$ cat src/rtl/fwd_hazard_ctrl_pkg.sv
`default_nettype none
// ============================================================================
//  Module   : fwd_hazard_ctrl_pkg
//  Purpose  : Shared pipeline types for the forwarding / hazard controller:
//             forwarding select codes, hazard FSM states, the x0 index.
//  Revision : 1.0  initial release
// ============================================================================
package fwd_hazard_ctrl_pkg;

    // Select code per source slot, consumed by the EX operand muxes.
    typedef enum logic [1:0] {
        FWD_RF    = 2'b00,  // register file
        FWD_EXMEM = 2'b01,  // EX/MEM ALU result
        FWD_MEMWB = 2'b10,  // MEM/WB write data
        FWD_WB    = 2'b11   // WB write-through
    } fwd_sel_e;

    typedef enum logic [1:0] {
        RUN    = 2'd0,
        BUBBLE = 2'd1,
        WAIT   = 2'd2
    } hz_state_e;

    // x0 is hardwired to zero: it never forwards and never stalls.
    localparam logic [4:0] REG_ZERO = 5'd0;

endpackage
`default_nettype wire

$ cat src/rtl/fwd_hazard_ctrl_if.sv
`default_nettype none
// ============================================================================
//  Module   : fwd_hazard_ctrl_if
//  Purpose  : Pipeline-side bundle of the forwarding / hazard controller.
//  Ports    : ID sources, EX/MEM/WB destinations + write enables, load flag,
//             dmem handshake, flush in; fwd_sel, stall, bubble, freeze out.
//             master = pipeline side, slave = controller side.
//  Revision : 1.0  initial release
// ============================================================================
interface fwd_hazard_ctrl_if #(
    parameter int NUM_SRC    = 2,
    parameter int REG_ADDR_W = 5
);
    logic                          i_id_valid;
    logic [NUM_SRC*REG_ADDR_W-1:0] i_id_rs;
    logic [NUM_SRC-1:0]            i_id_rs_used;
    logic [REG_ADDR_W-1:0]         i_ex_rd;
    logic [REG_ADDR_W-1:0]         i_mem_rd;
    logic [REG_ADDR_W-1:0]         i_wb_rd;
    logic                          i_ex_reg_write;
    logic                          i_mem_reg_write;
    logic                          i_wb_reg_write;
    logic                          i_ex_mem_read;
    logic                          i_dmem_req;
    logic                          i_dmem_ready;
    logic                          i_flush;
    logic [NUM_SRC*2-1:0]          o_fwd_sel;
    logic                          o_stall_id;
    logic                          o_bubble_ex;
    logic                          o_freeze;

    modport master (
        output i_id_valid, i_id_rs, i_id_rs_used, i_ex_rd, i_mem_rd, i_wb_rd,
               i_ex_reg_write, i_mem_reg_write, i_wb_reg_write, i_ex_mem_read,
               i_dmem_req, i_dmem_ready, i_flush,
        input  o_fwd_sel, o_stall_id, o_bubble_ex, o_freeze
    );

    modport slave (
        input  i_id_valid, i_id_rs, i_id_rs_used, i_ex_rd, i_mem_rd, i_wb_rd,
               i_ex_reg_write, i_mem_reg_write, i_wb_reg_write, i_ex_mem_read,
               i_dmem_req, i_dmem_ready, i_flush,
        output o_fwd_sel, o_stall_id, o_bubble_ex, o_freeze
    );
endinterface
`default_nettype wire

$ cat src/rtl/fwd_hazard_ctrl_match.sv
`default_nettype none
// ============================================================================
//  Module   : fwd_match
//  Purpose  : Per-slot forwarding match and priority encoder.
//  Ports    : one source index + used flag, EX/MEM/WB rd + write enables,
//             EX load flag in; next select code and load-use flag out.
//  Revision : 1.0  initial release
// ============================================================================
module fwd_match
    import fwd_hazard_ctrl_pkg::*;
#(
    parameter int REG_ADDR_W = 5
) (
    input  wire logic                  i_id_valid,
    input  wire logic                  i_rs_used,
    input  wire logic [REG_ADDR_W-1:0] i_rs,
    input  wire logic [REG_ADDR_W-1:0] i_ex_rd,
    input  wire logic                  i_ex_reg_write,
    input  wire logic                  i_ex_mem_read,
    input  wire logic [REG_ADDR_W-1:0] i_mem_rd,
    input  wire logic                  i_mem_reg_write,
    input  wire logic [REG_ADDR_W-1:0] i_wb_rd,
    input  wire logic                  i_wb_reg_write,
    output logic [1:0]                 o_sel,
    output logic                       o_load_use
);
    localparam logic [REG_ADDR_W-1:0] c_ZERO = REG_ADDR_W'(REG_ZERO);

    logic w_live;
    logic w_hit_ex;
    logic w_hit_mem;
    logic w_hit_wb;

    assign w_live    = i_id_valid & i_rs_used;
    assign w_hit_ex  = w_live & i_ex_reg_write  & (i_ex_rd  != c_ZERO) & (i_ex_rd  == i_rs);
    assign w_hit_mem = w_live & i_mem_reg_write & (i_mem_rd != c_ZERO) & (i_mem_rd == i_rs);
    assign w_hit_wb  = w_live & i_wb_reg_write  & (i_wb_rd  != c_ZERO) & (i_wb_rd  == i_rs);

    // Youngest producer wins.
    always_comb begin
        o_sel = FWD_RF;
        if (w_hit_ex)       o_sel = FWD_EXMEM;
        else if (w_hit_mem) o_sel = FWD_MEMWB;
        else if (w_hit_wb)  o_sel = FWD_WB;
    end

    assign o_load_use = w_hit_ex & i_ex_mem_read;

endmodule
`default_nettype wire

$ cat src/rtl/fwd_hazard_ctrl.sv
`default_nettype none
// ============================================================================
//  Module   : fwd_hazard_ctrl
//  Purpose  : Forwarding and hazard controller for the 5-stage RV32 pipeline.
//             Resolves forwarding in ID, registers per-slot selects into
//             ID/EX, inserts load-use bubbles and freezes on dmem waits.
//  Ports    : i_clk, i_rst (sync, active high), bus (fwd_hazard_ctrl_if.slave)
//             Optional (FWD_HAZARD_PERF_EN): o_perf_bubbles, o_perf_freeze,
//             o_perf_fwd 32-bit wrapping event counters.
//  Revision : 1.0  initial release
// ============================================================================
module fwd_hazard_ctrl
    import fwd_hazard_ctrl_pkg::*;
#(
    parameter int NUM_SRC      = 2,
    parameter int REG_ADDR_W   = 5,
    parameter int LOAD_BUBBLES = 1
) (
    input  wire logic         i_clk,
    input  wire logic         i_rst,
    fwd_hazard_ctrl_if.slave  bus
`ifdef FWD_HAZARD_PERF_EN
    ,
    output logic [31:0]       o_perf_bubbles,
    output logic [31:0]       o_perf_freeze,
    output logic [31:0]       o_perf_fwd
`endif
);
    localparam logic [1:0] c_ST_RUN    = RUN;
    localparam logic [1:0] c_ST_BUBBLE = BUBBLE;
    localparam logic [1:0] c_ST_WAIT   = WAIT;
    localparam logic [1:0] c_CNT_INIT  = 2'(LOAD_BUBBLES - 1);

    logic [1:0]           r_state;
    logic [1:0]           r_cnt;
    logic [NUM_SRC*2-1:0] r_fwd_sel;
    logic [NUM_SRC*2-1:0] w_sel_next;
    logic [NUM_SRC-1:0]   w_load_use;
    logic                 w_hazard;
    logic                 w_mem_wait;
    logic                 w_stall;
    logic                 w_bubble;
    logic                 w_freeze;

    generate
        for (genvar k = 0; k < NUM_SRC; k++) begin : g_slot
            fwd_match #(.REG_ADDR_W(REG_ADDR_W)) u_match (
                .i_id_valid      (bus.i_id_valid),
                .i_rs_used       (bus.i_id_rs_used[k]),
                .i_rs            (bus.i_id_rs[k*REG_ADDR_W +: REG_ADDR_W]),
                .i_ex_rd         (bus.i_ex_rd),
                .i_ex_reg_write  (bus.i_ex_reg_write),
                .i_ex_mem_read   (bus.i_ex_mem_read),
                .i_mem_rd        (bus.i_mem_rd),
                .i_mem_reg_write (bus.i_mem_reg_write),
                .i_wb_rd         (bus.i_wb_rd),
                .i_wb_reg_write  (bus.i_wb_reg_write),
                .o_sel           (w_sel_next[k*2 +: 2]),
                .o_load_use      (w_load_use[k])
            );
        end
    endgenerate

    assign w_hazard   = |w_load_use;
    assign w_mem_wait = bus.i_dmem_req & ~bus.i_dmem_ready;

    // Memory wait outranks flush, flush outranks load-use. A flush while
    // bubbling aborts the bubble in the same cycle.
    always_comb begin
        w_stall  = 1'b0;
        w_bubble = 1'b0;
        w_freeze = 1'b0;
        if (!i_rst) begin
            case (r_state)
                c_ST_RUN: begin
                    if (w_mem_wait) begin
                        w_freeze = 1'b1;
                    end else if (!bus.i_flush && w_hazard) begin
                        w_stall  = 1'b1;
                        w_bubble = 1'b1;
                    end
                end
                c_ST_BUBBLE: begin
                    if (w_mem_wait) begin
                        w_freeze = 1'b1;
                    end else if (!bus.i_flush) begin
                        w_stall  = 1'b1;
                        w_bubble = 1'b1;
                    end
                end
                c_ST_WAIT: w_freeze = ~bus.i_dmem_ready;
                default: ;
            endcase
        end
    end

    always_ff @(posedge i_clk) begin
        if (i_rst) begin
            r_state   <= c_ST_RUN;
            r_cnt     <= 2'd0;
            r_fwd_sel <= '0;
        end else begin
            case (r_state)
                c_ST_RUN: begin
                    if (w_mem_wait) begin
                        r_state <= c_ST_WAIT;
                    end else if (bus.i_flush) begin
                        r_fwd_sel <= '0;
                    end else if (w_hazard) begin
                        r_fwd_sel <= '0;
                        if (LOAD_BUBBLES > 1) begin
                            r_cnt   <= c_CNT_INIT;
                            r_state <= c_ST_BUBBLE;
                        end
                    end else begin
                        r_fwd_sel <= w_sel_next;
                    end
                end
                c_ST_BUBBLE: begin
                    if (w_mem_wait) begin
                        r_state <= c_ST_WAIT;       // counter kept for resume
                    end else if (bus.i_flush) begin
                        r_state   <= c_ST_RUN;
                        r_cnt     <= 2'd0;
                        r_fwd_sel <= '0;
                    end else begin
                        r_fwd_sel <= '0;
                        r_cnt     <= r_cnt - 2'd1;
                        if (r_cnt == 2'd1) r_state <= c_ST_RUN;
                    end
                end
                c_ST_WAIT: begin
                    if (bus.i_dmem_ready)
                        r_state <= (r_cnt != 2'd0) ? c_ST_BUBBLE : c_ST_RUN;
                end
                default: r_state <= c_ST_RUN;
            endcase
        end
    end

    assign bus.o_fwd_sel   = r_fwd_sel;
    assign bus.o_stall_id  = w_stall;
    assign bus.o_bubble_ex = w_bubble;
    assign bus.o_freeze    = w_freeze;

`ifdef FWD_HAZARD_PERF_EN
    logic [31:0] r_perf_bubbles;
    logic [31:0] r_perf_freeze;
    logic [31:0] r_perf_fwd;

    always_ff @(posedge i_clk) begin
        if (i_rst) begin
            r_perf_bubbles <= 32'd0;
            r_perf_freeze  <= 32'd0;
            r_perf_fwd     <= 32'd0;
        end else begin
            if (w_bubble)    r_perf_bubbles <= r_perf_bubbles + 32'd1;
            if (w_freeze)    r_perf_freeze  <= r_perf_freeze + 32'd1;
            if (|w_sel_next) r_perf_fwd     <= r_perf_fwd + 32'd1;
        end
    end

    assign o_perf_bubbles = r_perf_bubbles;
    assign o_perf_freeze  = r_perf_freeze;
    assign o_perf_fwd     = r_perf_fwd;
`else
    // Counters are not built in this configuration.
`endif

endmodule
`default_nettype wire

$ cat src/flat_wrapper.sv
// flat-port wrapper written by rule: the top's interface ports become plain ports
module fwd_hazard_ctrl_flat import fwd_hazard_ctrl_pkg::*;
#(
    parameter int NUM_SRC      = 2,
    parameter int REG_ADDR_W   = 5,
    parameter int LOAD_BUBBLES = 1
)
  (i_clk, i_rst, bus_i_id_valid, bus_i_id_rs, bus_i_id_rs_used, bus_i_ex_rd, bus_i_mem_rd, bus_i_wb_rd, bus_i_ex_reg_write, bus_i_mem_reg_write, bus_i_wb_reg_write, bus_i_ex_mem_read, bus_i_dmem_req, bus_i_dmem_ready, bus_i_flush, bus_o_fwd_sel, bus_o_stall_id, bus_o_bubble_ex, bus_o_freeze);
  fwd_hazard_ctrl_if #(.NUM_SRC(NUM_SRC), .REG_ADDR_W(REG_ADDR_W)) bus_i ();
  input  wire logic i_clk;
  input  wire logic i_rst;
  input wire logic [$bits(bus_i.i_id_valid)-1:0] bus_i_id_valid;
  input wire logic [$bits(bus_i.i_id_rs)-1:0] bus_i_id_rs;
  input wire logic [$bits(bus_i.i_id_rs_used)-1:0] bus_i_id_rs_used;
  input wire logic [$bits(bus_i.i_ex_rd)-1:0] bus_i_ex_rd;
  input wire logic [$bits(bus_i.i_mem_rd)-1:0] bus_i_mem_rd;
  input wire logic [$bits(bus_i.i_wb_rd)-1:0] bus_i_wb_rd;
  input wire logic [$bits(bus_i.i_ex_reg_write)-1:0] bus_i_ex_reg_write;
  input wire logic [$bits(bus_i.i_mem_reg_write)-1:0] bus_i_mem_reg_write;
  input wire logic [$bits(bus_i.i_wb_reg_write)-1:0] bus_i_wb_reg_write;
  input wire logic [$bits(bus_i.i_ex_mem_read)-1:0] bus_i_ex_mem_read;
  input wire logic [$bits(bus_i.i_dmem_req)-1:0] bus_i_dmem_req;
  input wire logic [$bits(bus_i.i_dmem_ready)-1:0] bus_i_dmem_ready;
  input wire logic [$bits(bus_i.i_flush)-1:0] bus_i_flush;
  output wire logic [$bits(bus_i.o_fwd_sel)-1:0] bus_o_fwd_sel;
  output wire logic [$bits(bus_i.o_stall_id)-1:0] bus_o_stall_id;
  output wire logic [$bits(bus_i.o_bubble_ex)-1:0] bus_o_bubble_ex;
  output wire logic [$bits(bus_i.o_freeze)-1:0] bus_o_freeze;
  assign bus_i.i_id_valid = bus_i_id_valid;
  assign bus_i.i_id_rs = bus_i_id_rs;
  assign bus_i.i_id_rs_used = bus_i_id_rs_used;
  assign bus_i.i_ex_rd = bus_i_ex_rd;
  assign bus_i.i_mem_rd = bus_i_mem_rd;
  assign bus_i.i_wb_rd = bus_i_wb_rd;
  assign bus_i.i_ex_reg_write = bus_i_ex_reg_write;
  assign bus_i.i_mem_reg_write = bus_i_mem_reg_write;
  assign bus_i.i_wb_reg_write = bus_i_wb_reg_write;
  assign bus_i.i_ex_mem_read = bus_i_ex_mem_read;
  assign bus_i.i_dmem_req = bus_i_dmem_req;
  assign bus_i.i_dmem_ready = bus_i_dmem_ready;
  assign bus_i.i_flush = bus_i_flush;
  assign bus_o_fwd_sel = bus_i.o_fwd_sel;
  assign bus_o_stall_id = bus_i.o_stall_id;
  assign bus_o_bubble_ex = bus_i.o_bubble_ex;
  assign bus_o_freeze = bus_i.o_freeze;
  fwd_hazard_ctrl #(.NUM_SRC(NUM_SRC), .REG_ADDR_W(REG_ADDR_W), .LOAD_BUBBLES(LOAD_BUBBLES)) u_core (.i_clk(i_clk), .i_rst(i_rst), .bus(bus_i));
endmodule
$ cat config.mk
export PLATFORM = ihp-sg13g2
export DESIGN_NAME = fwd_hazard_ctrl_flat
export DESIGN_NICKNAME = d
export VERILOG_FILES = /design/src/rtl/fwd_hazard_ctrl_pkg.sv /design/src/rtl/fwd_hazard_ctrl_if.sv /design/src/rtl/fwd_hazard_ctrl_match.sv /design/src/rtl/fwd_hazard_ctrl.sv /design/src/flat_wrapper.sv
export SDC_FILE = /design/constraint.sdc
export NUM_CORES = 1
export LEC_CHECK = 0
export BUFFER_PORTS_ARGS = -buffer_cell sg13g2_buf_2
export CAP_MARGIN = 20
export CELL_PAD_IN_SITES_DETAIL_PLACEMENT = 1
export CELL_PAD_IN_SITES_GLOBAL_PLACEMENT = 1
export CORE_MARGIN = 22
export CORE_UTILIZATION = 30
export DETAILED_ROUTE_END_ITERATION = 8
export GPL_TIMING_DRIVEN = 0
export MAX_ROUTING_LAYER = Metal4
export PLACE_DENSITY = 0.64
export SYNTH_ARGS = -nofsm -noshare
export SYNTH_HDL_FRONTEND = slang
export SYNTH_HIERARCHICAL = 1
export SYNTH_SLANG_ARGS = --single-unit
$ cat constraint.sdc
create_clock -name i_clk -period 1.2 [get_ports i_clk]
set_input_delay 0 -clock i_clk [delete_from_list [all_inputs] [get_ports i_clk]]
set_output_delay 0 -clock i_clk [all_outputs]
set_load 0.02 [all_outputs]
==> qor.yml, run 1 <==
antenna_found_initial: 0
taps: 0
synth_top_area_share_pct: 22.69
wl_metal2_mm: 2.899
die_height_um: 119.9
min_to: "u_core/r_cnt[1]"
metal2_usage_pct: 13.19
routed_wire_length_per_instance_um: 27.57
top_usage_layer: "Metal2"
grt_first_pass_wirelength_mm: 7.768
metal3_usage_pct: 7.557
worst-path-max-fanout: 8
start_util_pct: 31.91
htreeDepth: 1
num_vias: 1049
vias_per_cell: 5.701
tightest_slew_ns: 0.1986
rsz0062_at_grt: "false"
cts_tree: "done"
gp_congestion: 0.6801
drt_first_pass_iters: 4
drive_above_1_share_pct: 29.89
core_area_um2: 5412
placed_cells: 180
pre_cts_ws_ns: 0.006587
maxCapViolCount: 0
drtAntennaViolNets: 0
pwr_density_cell_nw_per_um2: 316.3
synth_top_cell_by_area: "dfrbpq_1"
cts_buffers: 3
ff2ff_setup_slack_ns: 0.26
num_antenna_cells: 0
holdPathStages: 4
grt_max_degree: 9
grt_usage_pct: 7.009
avgSynthCellArea_um2: 13.60
finalHoldViolations: 0
use_metal4_pct: 0.1007
fin_crit_sh_pct: 92.13
yosys-top-cells-area: "dfrbpq_1 (23%), xnor2_1 (10%), xor2_1 (10%)"
reg2reg_depth: 5
wl_metal3_mm: 2.146
clock_sinks: 8
outcome: "completed"
cts-root-buf: "buf_4"
synth-seq-area-share_pct: 22.69
fin_nets: 223
grt-ovfl-total: 0
routed-wl-metal4_um: 28
crit_arrival_ns: 1.11
endpoint_kind: "output pin"
path_clk_slew_ns: 0.04
vdd_drop_max_mv: 3.559
num_rows: 19
insertion_delay_ns: 0.17
critPathKind: "reg -> out"
timing.rr.end: "u_core/r_state[0]"
synthFlopType: "dfrbpq_1"
fanout_violations: 0
p_total_uw: 715.0
drv_slew: 0
hold_class: "in -> reg"
grt_pass1_vias: 1181
worst_hold_startpoint: "i_rst"
worst_ep_required_time_ns: 1.20
io_pins: 44
yosysWarnings: 6
fmaxAchievable_ghz: 0.9045
drtIter0Drc: 47
final.setup.worst_slack_ns: 0.09444
synth-seq-cells: 8
worst_setup_path_start_kind: "register"
areaGrowthSynthToFinish_pct: 30.88
layout.cells.non_filler: 184
skew_ns: 0.006708
syn-instance-count: 127
synthTopCellsByCount: "xnor2_1 (12), xor2_1 (12), a21oi_1 (11), o21ai_1 (11), nand4_1 (9)"
portBuffers: 43
cts.path.max_buffers: 2
routed_wl_mm: 5.073
dieArea_um2: 14370
period_needed_ns: 1.106
die_x_um: 119.9
tns_ns: 0
drc: 0
netlist_area_um2: 1727
dp_hpwl_mm: 4.425
rr_startpoint: "u_core/r_state[1]"
setup_viol: 0
cts_setup_buffers: 0
leakage_nw: 186.2
slew-limit-headroom_pct: 92.08
synth_cell_types: 28
layout by cell type, fill, tap and decap left out, types with 3 or more instances in the layout:
cell / n
buf_2: 43
xor2_1: 12
xnor2_1: 12
a21oi_1: 11
o21ai_1: 11
nand4_1: 9
dfrbpq_1: 8
tiehi: 8
nor3_1: 6
nand2_1: 6
buf_1: 5
or2_1: 5
nor4_1: 5
or4_1: 4
and4_1: 4
nand3_1: 4
nor3_2: 4
and2_1: 4
buf_4: 3
nor2b_1: 3
nand2b_1: 3
power breakdown:
part | total (mW) | switching [mW] | internal (mW)
combinational | 0.191 | 0.101 | 0.0897
clock | 0.155 | 0.0636 | 0.0914
sequential | 0.369 | 0.00280 | 0.366
total | 0.715 | 0.168 | 0.547
worst max path at each step:
stage               depth (start not counted)                       to              start
detailed placement                          8  u_core/bus.o_fwd_sel[0]     bus_i_id_rs[0]
global placement                            8  u_core/bus.o_fwd_sel[0]     bus_i_id_rs[0]
finish                                      7           bus_o_stall_id  u_core/r_state[1]
floorplan                                   7           bus_o_stall_id     bus_i_id_rs[0]
global route                                7           bus_o_stall_id  u_core/r_state[1]
CTS                                         7           bus_o_stall_id  u_core/r_state[1]
registers in the layout (all words and copies together) (netlist names):
name / count
u_core/r_cnt: 2
u_core/bus.o_fwd_sel: 4
u_core/r_state: 2
layout make-up:
type | instances | area (um2)
Buffer | 3 | 38.10
Clock buffer | 3 | 43.55
Fill cell | 421 | 3152
Inverter | 2 | 12.70
Multi-Input combinational cell | 113 | 1288
Sequential cell | 8 | 391.9
Tie cell | 8 | 58.06
Timing Repair Buffer | 47 | 428.2
repair_timing:
action / CTS / global route
hold buffers: 1 / 0
gates resized for setup: 0 / 1
endpoints found under the hold margin: 1 / 0
setup endpoints to repair: 0 / 1
through the flow:
step,hold slack (ns),area [um2],util [%]
global route,0.07545,2261,41.77
detailed placement,0.1731,2190,40.46
CTS,0.05367,2250,41.57
floorplan,0.05872,1778,-
global placement,0.1679,2168,40.06
finish,0.05311,2261,41.77
critical path, stage by stage (launching register included):
cell,delay [ns]
dfrbpq_1,0.18
buf_8,0.07
buf_1,0.14
inv_2,0.11
nand2_1,0.09
nor4_2,0.14
buf_1,0.10
buf_2,0.09
per-layer routing:
metal,part of all wire [%],up-vias
Metal4,0.55,0
Metal5,0,-
Metal3,42,6
Metal1,-,581
Metal2,57,462
logic make-up (layout without fill, tap and decap cells):
| family | count (synthesis) | after routing | synth area share, % |
|---|---|---|---|
| other cells | 1 | 8 | 0.4202 |
| compound gates | 25 | 25 | 13.87 |
| flops | 8 | 8 | 22.69 |
| simple gates | 64 | 64 | 39.92 |
| buf+inv | 5 | 55 | 2.941 |
| xor+xnor | 24 | 24 | 20.17 |
No activity file was read; power rests on OpenSTA's default activity.
==> inputs of run 2 (changes only) <==
==> constraint.sdc (replaced) <==
create_clock -name i_clk -period 1.05 [get_ports i_clk]
set_input_delay 0 -clock i_clk [delete_from_list [all_inputs] [get_ports i_clk]]
set_output_delay 0 -clock i_clk [all_outputs]
set_load 0.02 [all_outputs]
==> run 2 against run 1 <==
Die area did not move. Utilization up 0.40 points. Highest routed layer unchanged. Cell count stayed put. Register-to-register slack got worse by 0.06 ns. Via count up 1.8%. Wire length rose by 1.5%. Sequential cell count unchanged.
==> qor.yml, run 2 (synthesis gave the netlist of run 1 again) <==
finalHoldViolations: 0  # unchanged
routed_wl_mm: 5.147  # +1.5%
pwr_density_cell_nw_per_um2: 360.5  # +14%
cts_tree: "done"
critPathKind: "reg -> out"
slew-limit-headroom_pct: 92.20  # +0.12 points
insertion_delay_ns: 0.17  # about the same
crit_arrival_ns: 0.98  # -0.13 ns
crit_start: "u_core/r_state[1]"
wl_metal2_mm: 2.933  # +1.2%
pre_cts_ws_ns: -0.1434  # -0.1500 ns
path_clk_slew_ns: 0.04  # about the same
die_height_um: 119.9  # unchanged
fanout_violations: 0  # unchanged
period_needed_ns: 0.9793
portBuffers: 43  # unchanged
placed_cells: 180  # unchanged
grt_max_degree: 9  # unchanged
taps: 0  # unchanged
drtAntennaViolNets: 0  # unchanged
start_util_pct: 31.91  # unchanged
grt_pass1_vias: 1198  # +1.4%
timing.rr.end: "u_core/r_cnt[0]"
num_rows: 19  # unchanged
final_common_cell: "buf_2"
drt_first_pass_iters: 4  # unchanged
leakage_nw: 185.2  # -0.53%
layout.cells.non_filler: 184  # unchanged
rr_startpoint: "u_core/r_state[1]"
tns_ns: 0  # unchanged
worst-path-max-fanout: 8  # unchanged
vias_per_cell: 5.804  # +1.8%
worst_ep_required_time_ns: 1.05  # -0.15 ns
hold_class: "in -> reg"
crit_end: "bus_o_bubble_ex"
skew_ns: 0.006962  # +0.0002541 ns
top_layer: "Metal4"
ff2ff_setup_slack_ns: 0.20  # -0.06 ns
areaGrowthSynthToFinish_pct: 32.14
die_x_um: 119.9  # unchanged
layout_common_cells: "buf_2 (43), xor2_1 (12), xnor2_1 (12)"
fin_crit_sh_pct: 93.27
io_pins: 44  # unchanged
setup_viol: 0  # unchanged
largest_reg_flops: 4  # unchanged
cts_buffers: 3  # unchanged
outcome: "completed"
vdd_drop_max_mv: 2.357  # -34%
gp_congestion: 0.6801  # unchanged
antenna_found_initial: 0  # unchanged
reg2reg_depth: 5  # unchanged
drc: 0  # unchanged
grt-ovfl-total: 0  # unchanged
num_antenna_cells: 0  # unchanged
endpoint_kind: "output pin"
maxCapViolCount: 0  # unchanged
p_total_uw: 822.7  # +15%
final.setup.worst_slack_ns: 0.07068  # -0.02375 ns
core_area_um2: 5412  # unchanged
holdWs_ns: 0.05209  # -0.001020 ns
routed_wire_length_per_instance_um: 27.97  # +1.5%
cts.path.max_buffers: 2  # unchanged
drtIter0Drc: 45  # -4.3%
routed-wl-metal4_um: 38  # +36%
wl_metal3_mm: 2.175  # +1.4%
fin_nets: 223  # unchanged
num_vias: 1068  # +1.8%
tightest_slew_ns: 0.1956  # -0.002983 ns
drv_slew: 0  # unchanged
dieArea_um2: 14370  # unchanged
clock_sinks: 8  # unchanged
drive_above_1_share_pct: 31.52  # +1.6 points
cts-root-buf: "buf_4"
rsz0062_at_grt: "false"
grt_first_pass_wirelength_mm: 7.855  # +1.1%
dp_hpwl_mm: 4.425  # unchanged
worst_setup_path_start_kind: "register"
grt_usage_pct: 7.080  # +0.070 points
htreeDepth: 1  # unchanged
fmaxAchievable_ghz: 1.021
-- run 2: worst max-delay path: stages (launching register included) --
cell and delay, ns:
dfrbpq_1 0.18, buf_8 0.07, buf_4 0.09, inv_4 0.05, nand2_1 0.07, nor4_2 0.19, buf_2 0.15
-- run 2: where the power goes --
group	switching, mW	internal, mW
clock	0.0738	0.105
combinational	0.118	0.105
sequential	0.00316	0.418
total	0.195	0.627
-- run 2: worst min-delay path by stage --
stage / from / endpoint / slack [ns] / depth (start not counted)
CTS: i_rst / u_core/r_cnt[1] / 0.05 / 4
global placement: bus_i_dmem_ready / u_core/r_state[1] / 0.17 / 2
detailed placement: bus_i_dmem_ready / u_core/r_state[1] / 0.17 / 2
finish: i_rst / u_core/r_cnt[1] / 0.05 / 4
global route: i_rst / u_core/r_cnt[1] / 0.07 / 4
floorplan: bus_i_dmem_ready / u_core/r_state[1] / 0.06 / 1
-- run 2: what timing repair did --
action | CTS | global route
pin swaps | 0 | 4
gates resized for setup | 3 | 3
endpoints found under the hold margin | 1 | 0
hold buffers | 1 | 0
setup endpoints to repair | 3 | 6
setup buffers | 0 | 1
-- run 2: area by class of cell --
cell class	instances	area (um2)
fillers	420	3130
clock buffers	3	43.55
tie cells	8	58.06
inverters	2	16.33
repair buffers	48	442.7
plain buffers	2	30.84
flip-flops and latches	8	391.9
multi-input cells	113	1299
-- run 2: routing by layer --
layer,up-vias,track usage (%)
Metal5,-,-
Metal4,0,0.1007
Metal3,8,7.607
Metal2,477,13.36
Metal1,583,-
-- run 2: stage by stage --
step,utilization [%],cell area (um2)
CTS,41.87,2266
global placement,40.06,2168
detailed placement,40.46,2190
global route,42.17,2283
finish,42.17,2283
floorplan,-,1778
==> inputs of run 3 (changes only) <==
--- a/config.mk
+++ b/config.mk
@@ -8,13 +8,12 @@
 export BUFFER_PORTS_ARGS = -buffer_cell sg13g2_buf_2
 export CAP_MARGIN = 20
 export CELL_PAD_IN_SITES_DETAIL_PLACEMENT = 1
-export CELL_PAD_IN_SITES_GLOBAL_PLACEMENT = 1
+export CELL_PAD_IN_SITES_GLOBAL_PLACEMENT = 2
 export CORE_MARGIN = 22
-export CORE_UTILIZATION = 30
+export CORE_UTILIZATION = 29
 export DETAILED_ROUTE_END_ITERATION = 8
-export GPL_TIMING_DRIVEN = 0
 export MAX_ROUTING_LAYER = Metal4
-export PLACE_DENSITY = 0.64
+export PLACE_DENSITY = 0.77
 export SYNTH_ARGS = -nofsm -noshare
 export SYNTH_HDL_FRONTEND = slang
 export SYNTH_HIERARCHICAL = 1
==> constraint.sdc (replaced) <==
create_clock -name i_clk -period 1.05 [get_ports i_clk]
set_input_delay 0 -clock i_clk [delete_from_list [all_inputs] [get_ports i_clk]]
set_output_delay 0 -clock i_clk [all_outputs]
set_load 0.1 [all_outputs]
==> run 3 against run 2 <==
Cell count increased by 4.3%. Die area rose by 2.2%. Combinational power is 4% higher. Fmax grew 2.3%. Hold slack got worse by 0.036 ns. Wire length grew 4.2%. Sequential power hardly changed. Largest power group unchanged. Sequential cell count did not move.
==> qor.yml, run 3 (synthesis gave the netlist of run 1 again) <==
drive_above_1_share_pct: 29.17  # -2.4 points
hold_class: "in -> reg"
design_area_um2: 2390  # +4.7%
min_to: "u_core/r_state[0]"
maxCapViolCount: 0  # unchanged
worst_hold_startpoint: "i_rst"
cts_buffers: 3  # unchanged
final_util_pct: 41.16  # -1.0 points
num_vias: 1141  # +6.8%
placed_cells: 187  # +3.9%
grt_max_degree: 9  # unchanged
grt-ovfl-total: 0  # unchanged
antenna_found_initial: 0  # unchanged
holdWs_ns: 0.01612  # -0.03596 ns
finalHoldViolations: 0  # unchanged
ff2ff_setup_slack_ns: 0.17  # -0.03 ns
die_x_um: 121.2  # +1.1%
dp_hpwl_mm: 4.613  # +4.3%
areaGrowthSynthToFinish_pct: 38.34
final_common_cell: "buf_2"
insertion_delay_ns: 0.17  # about the same
fmaxAchievable_ghz: 1.044  # +2.3%
regArea_um2: 391.9  # unchanged
wl_metal2_mm: 3.152  # +7.5%
p_clk_share_pct: 21.6  # about the same
endpoint_kind: "output pin"
portBuffers: 43  # unchanged
clock_sinks: 8  # unchanged
seqPwrFrac_pct: 50.7  # -0.5 points
htreeDepth: 1  # unchanged
num_rows: 20  # +1
fin_nets: 231  # +3.6%
cp_slowest_cell: "nor4_2"
ctsResizeCount: 0  # -3
num_antenna_cells: 0  # unchanged
fill_cells: 452  # +7.6%
layout_common_cells: "buf_2 (41), buf_1 (14), xor2_1 (12), xnor2_1 (12)"
multiInputGateArea_um2: 1295  # -0.28%
vias_per_cell: 5.943  # +2.4%
leakage_nw: 205.5  # +11%
routed-wl-metal4_um: 72  # +89%
setup_viol: 0  # unchanged
rr_startpoint: "u_core/r_state[0]"
vdd_drop_max_mv: 3.591  # +52%
worstPathCellList: "buf_2 -> xnor2_1 -> nand4_1 -> nor3_2 -> and2_1 -> nor3_1 -> nor4_2 -> buf_8 -> buf_16"
sw_frac_of_total_pct: 24.75  # +1.0 points
power.switching_uw: 206.4  # +5.7%
cp_slowest_stage_delay_ns: 0.14  # -0.05 ns
slew-limit-headroom_pct: 91.35  # -0.85 points
crit_arrival_ns: 0.96  # -0.02 ns
die_height_um: 121.2  # +1.1%
grt_pass1_vias: 1229  # +2.6%
skew_ns: 0.0008934  # -0.006068 ns
combPwrFrac_pct: 27.7  # +0.6 points
worst_ep_required_time_ns: 1.05  # about the same
placed_area_um2: 2332  # +6.5%
pwr_density_cell_nw_per_um2: 349.0  # -3.2%
timing.rr.end: "u_core/bus.o_fwd_sel[1]"
worst_setup_path_start_kind: "input port"
routed_wire_length_per_instance_um: 27.94  # -0.13%
gp_congestion: 0.6673  # -1.9%
taps: 0  # unchanged
period_needed_ns: 0.9574  # -0.02187 ns
outcome: "completed"
rsz0062_at_grt: "false"
grt_usage_pct: 7.359  # +0.28 points
io_pins: 44  # unchanged
cts-root-buf: "buf_4"
drv_slew: 0  # unchanged
routed_wl_mm: 5.364  # +4.2%
largest_reg_flops: 4  # unchanged
critPathKind: "in -> out"
start_util_pct: 29.75  # -2.2 points
fin_crit_sh_pct: 91.19  # -2.1 points
p_total_uw: 834.0  # +1.4%
drtIter0Drc: 52  # +16%
holdPathStages: 2  # -2
path_clk_slew_ns: 0.04  # about the same
fanout_violations: 0  # unchanged
drc: 0  # unchanged
cts_tree: "done"
wl_metal3_mm: 2.139  # -1.7%
p_int_uw: 627.4  # about the same
reg2reg_depth: 3  # -2
grt_first_pass_wirelength_mm: 8.395  # +6.9%
tightest_slew_ns: 0.2170  # +0.02142 ns
core_area_um2: 5806  # +7.3%
worst-path-max-fanout: 3  # -5
cts.path.max_buffers: 2  # unchanged
layout.cells.non_filler: 192  # +4.3%
drtAntennaViolNets: 0  # unchanged
dieArea_um2: 14680  # +2.2%
drt_first_pass_iters: 4  # unchanged
[run 3: changes by cell type in the layout (fill, tap and decap cells not counted)]
cell | before | now
inv_4 | 1 | 0
nor3_2 | 4 | 5
a21oi_2 | 2 | 0
buf_4 | 4 | 3
a21oi_1 | 9 | 11
nor3_1 | 6 | 5
inv_2 | 0 | 1
buf_2 | 43 | 41
buf_16 | 0 | 2
buf_1 | 4 | 14
dlygate4sd3_1 | 1 | 0
[run 3: how the worst max path moves through the flow]
stage | endpoint | from | depth (start not counted)
2_1_floorplan | bus_o_stall_id | bus_i_id_rs[0] | 7
3_3_place_gp | u_core/bus.o_fwd_sel[2] | bus_i_id_rs[0] | 8
3_5_place_dp | u_core/bus.o_fwd_sel[1] | bus_i_id_rs[2] | 8
4_1_cts | bus_o_bubble_ex | bus_i_id_rs[0] | 9
5_1_grt | bus_o_bubble_ex | bus_i_id_rs[0] | 9
6_report | bus_o_bubble_ex | bus_i_id_rs[5] | 9
[run 3: through the flow]
stage	setup TNS (ns)	setup slack [ns]
after detailed placement	-0.2715	-0.1046
after global routing	0	0.003200
after global placement	-0.09235	-0.03038
final	0	0.09255
after CTS	0	0.01243
after floorplan	-0.6619	-0.4748
[run 3: timing repair]
action,in CTS,in global routing
setup endpoints to repair,0,3
setup buffers,0,2
hold buffers,0,0
[run 3: critical path, delay by kind of cell]
family	cells	cell delay [ns]
AND/OR/NAND/NOR	5	0.57
XOR/XNOR	1	0.10
buffers and inverters	3	0.29
[run 3: power by group through the flow]
stage               sequential [mW]  combinational (mW)  clock, mW
finish                        0.423               0.231      0.180
global route                  0.423               0.254      0.198
CTS                           0.423               0.230      0.187
detailed placement            0.427               0.229          0
global placement              0.427               0.223          0
floorplan                     0.426               0.117          0
[run 3: area by class of cell]
| class | count | area share (%) |
|---|---|---|
| tie | 8 | 2.430 |
| multi-input combinational | 113 | 54.21 |
| timing repair buffer | 58 | 24.60 |
| sequential | 8 | 16.40 |
| clock buffer | 3 | 1.822 |
| inverter | 2 | 0.5315 |
[run 3: routing by layer]
metal	global-route usage (%)	vias up	part of all wire [%]
Metal3	7.403	18	40
Metal5	-	-	0
Metal2	14.66	527	59
Metal4	0	0	1.3
Metal1	-	596	-
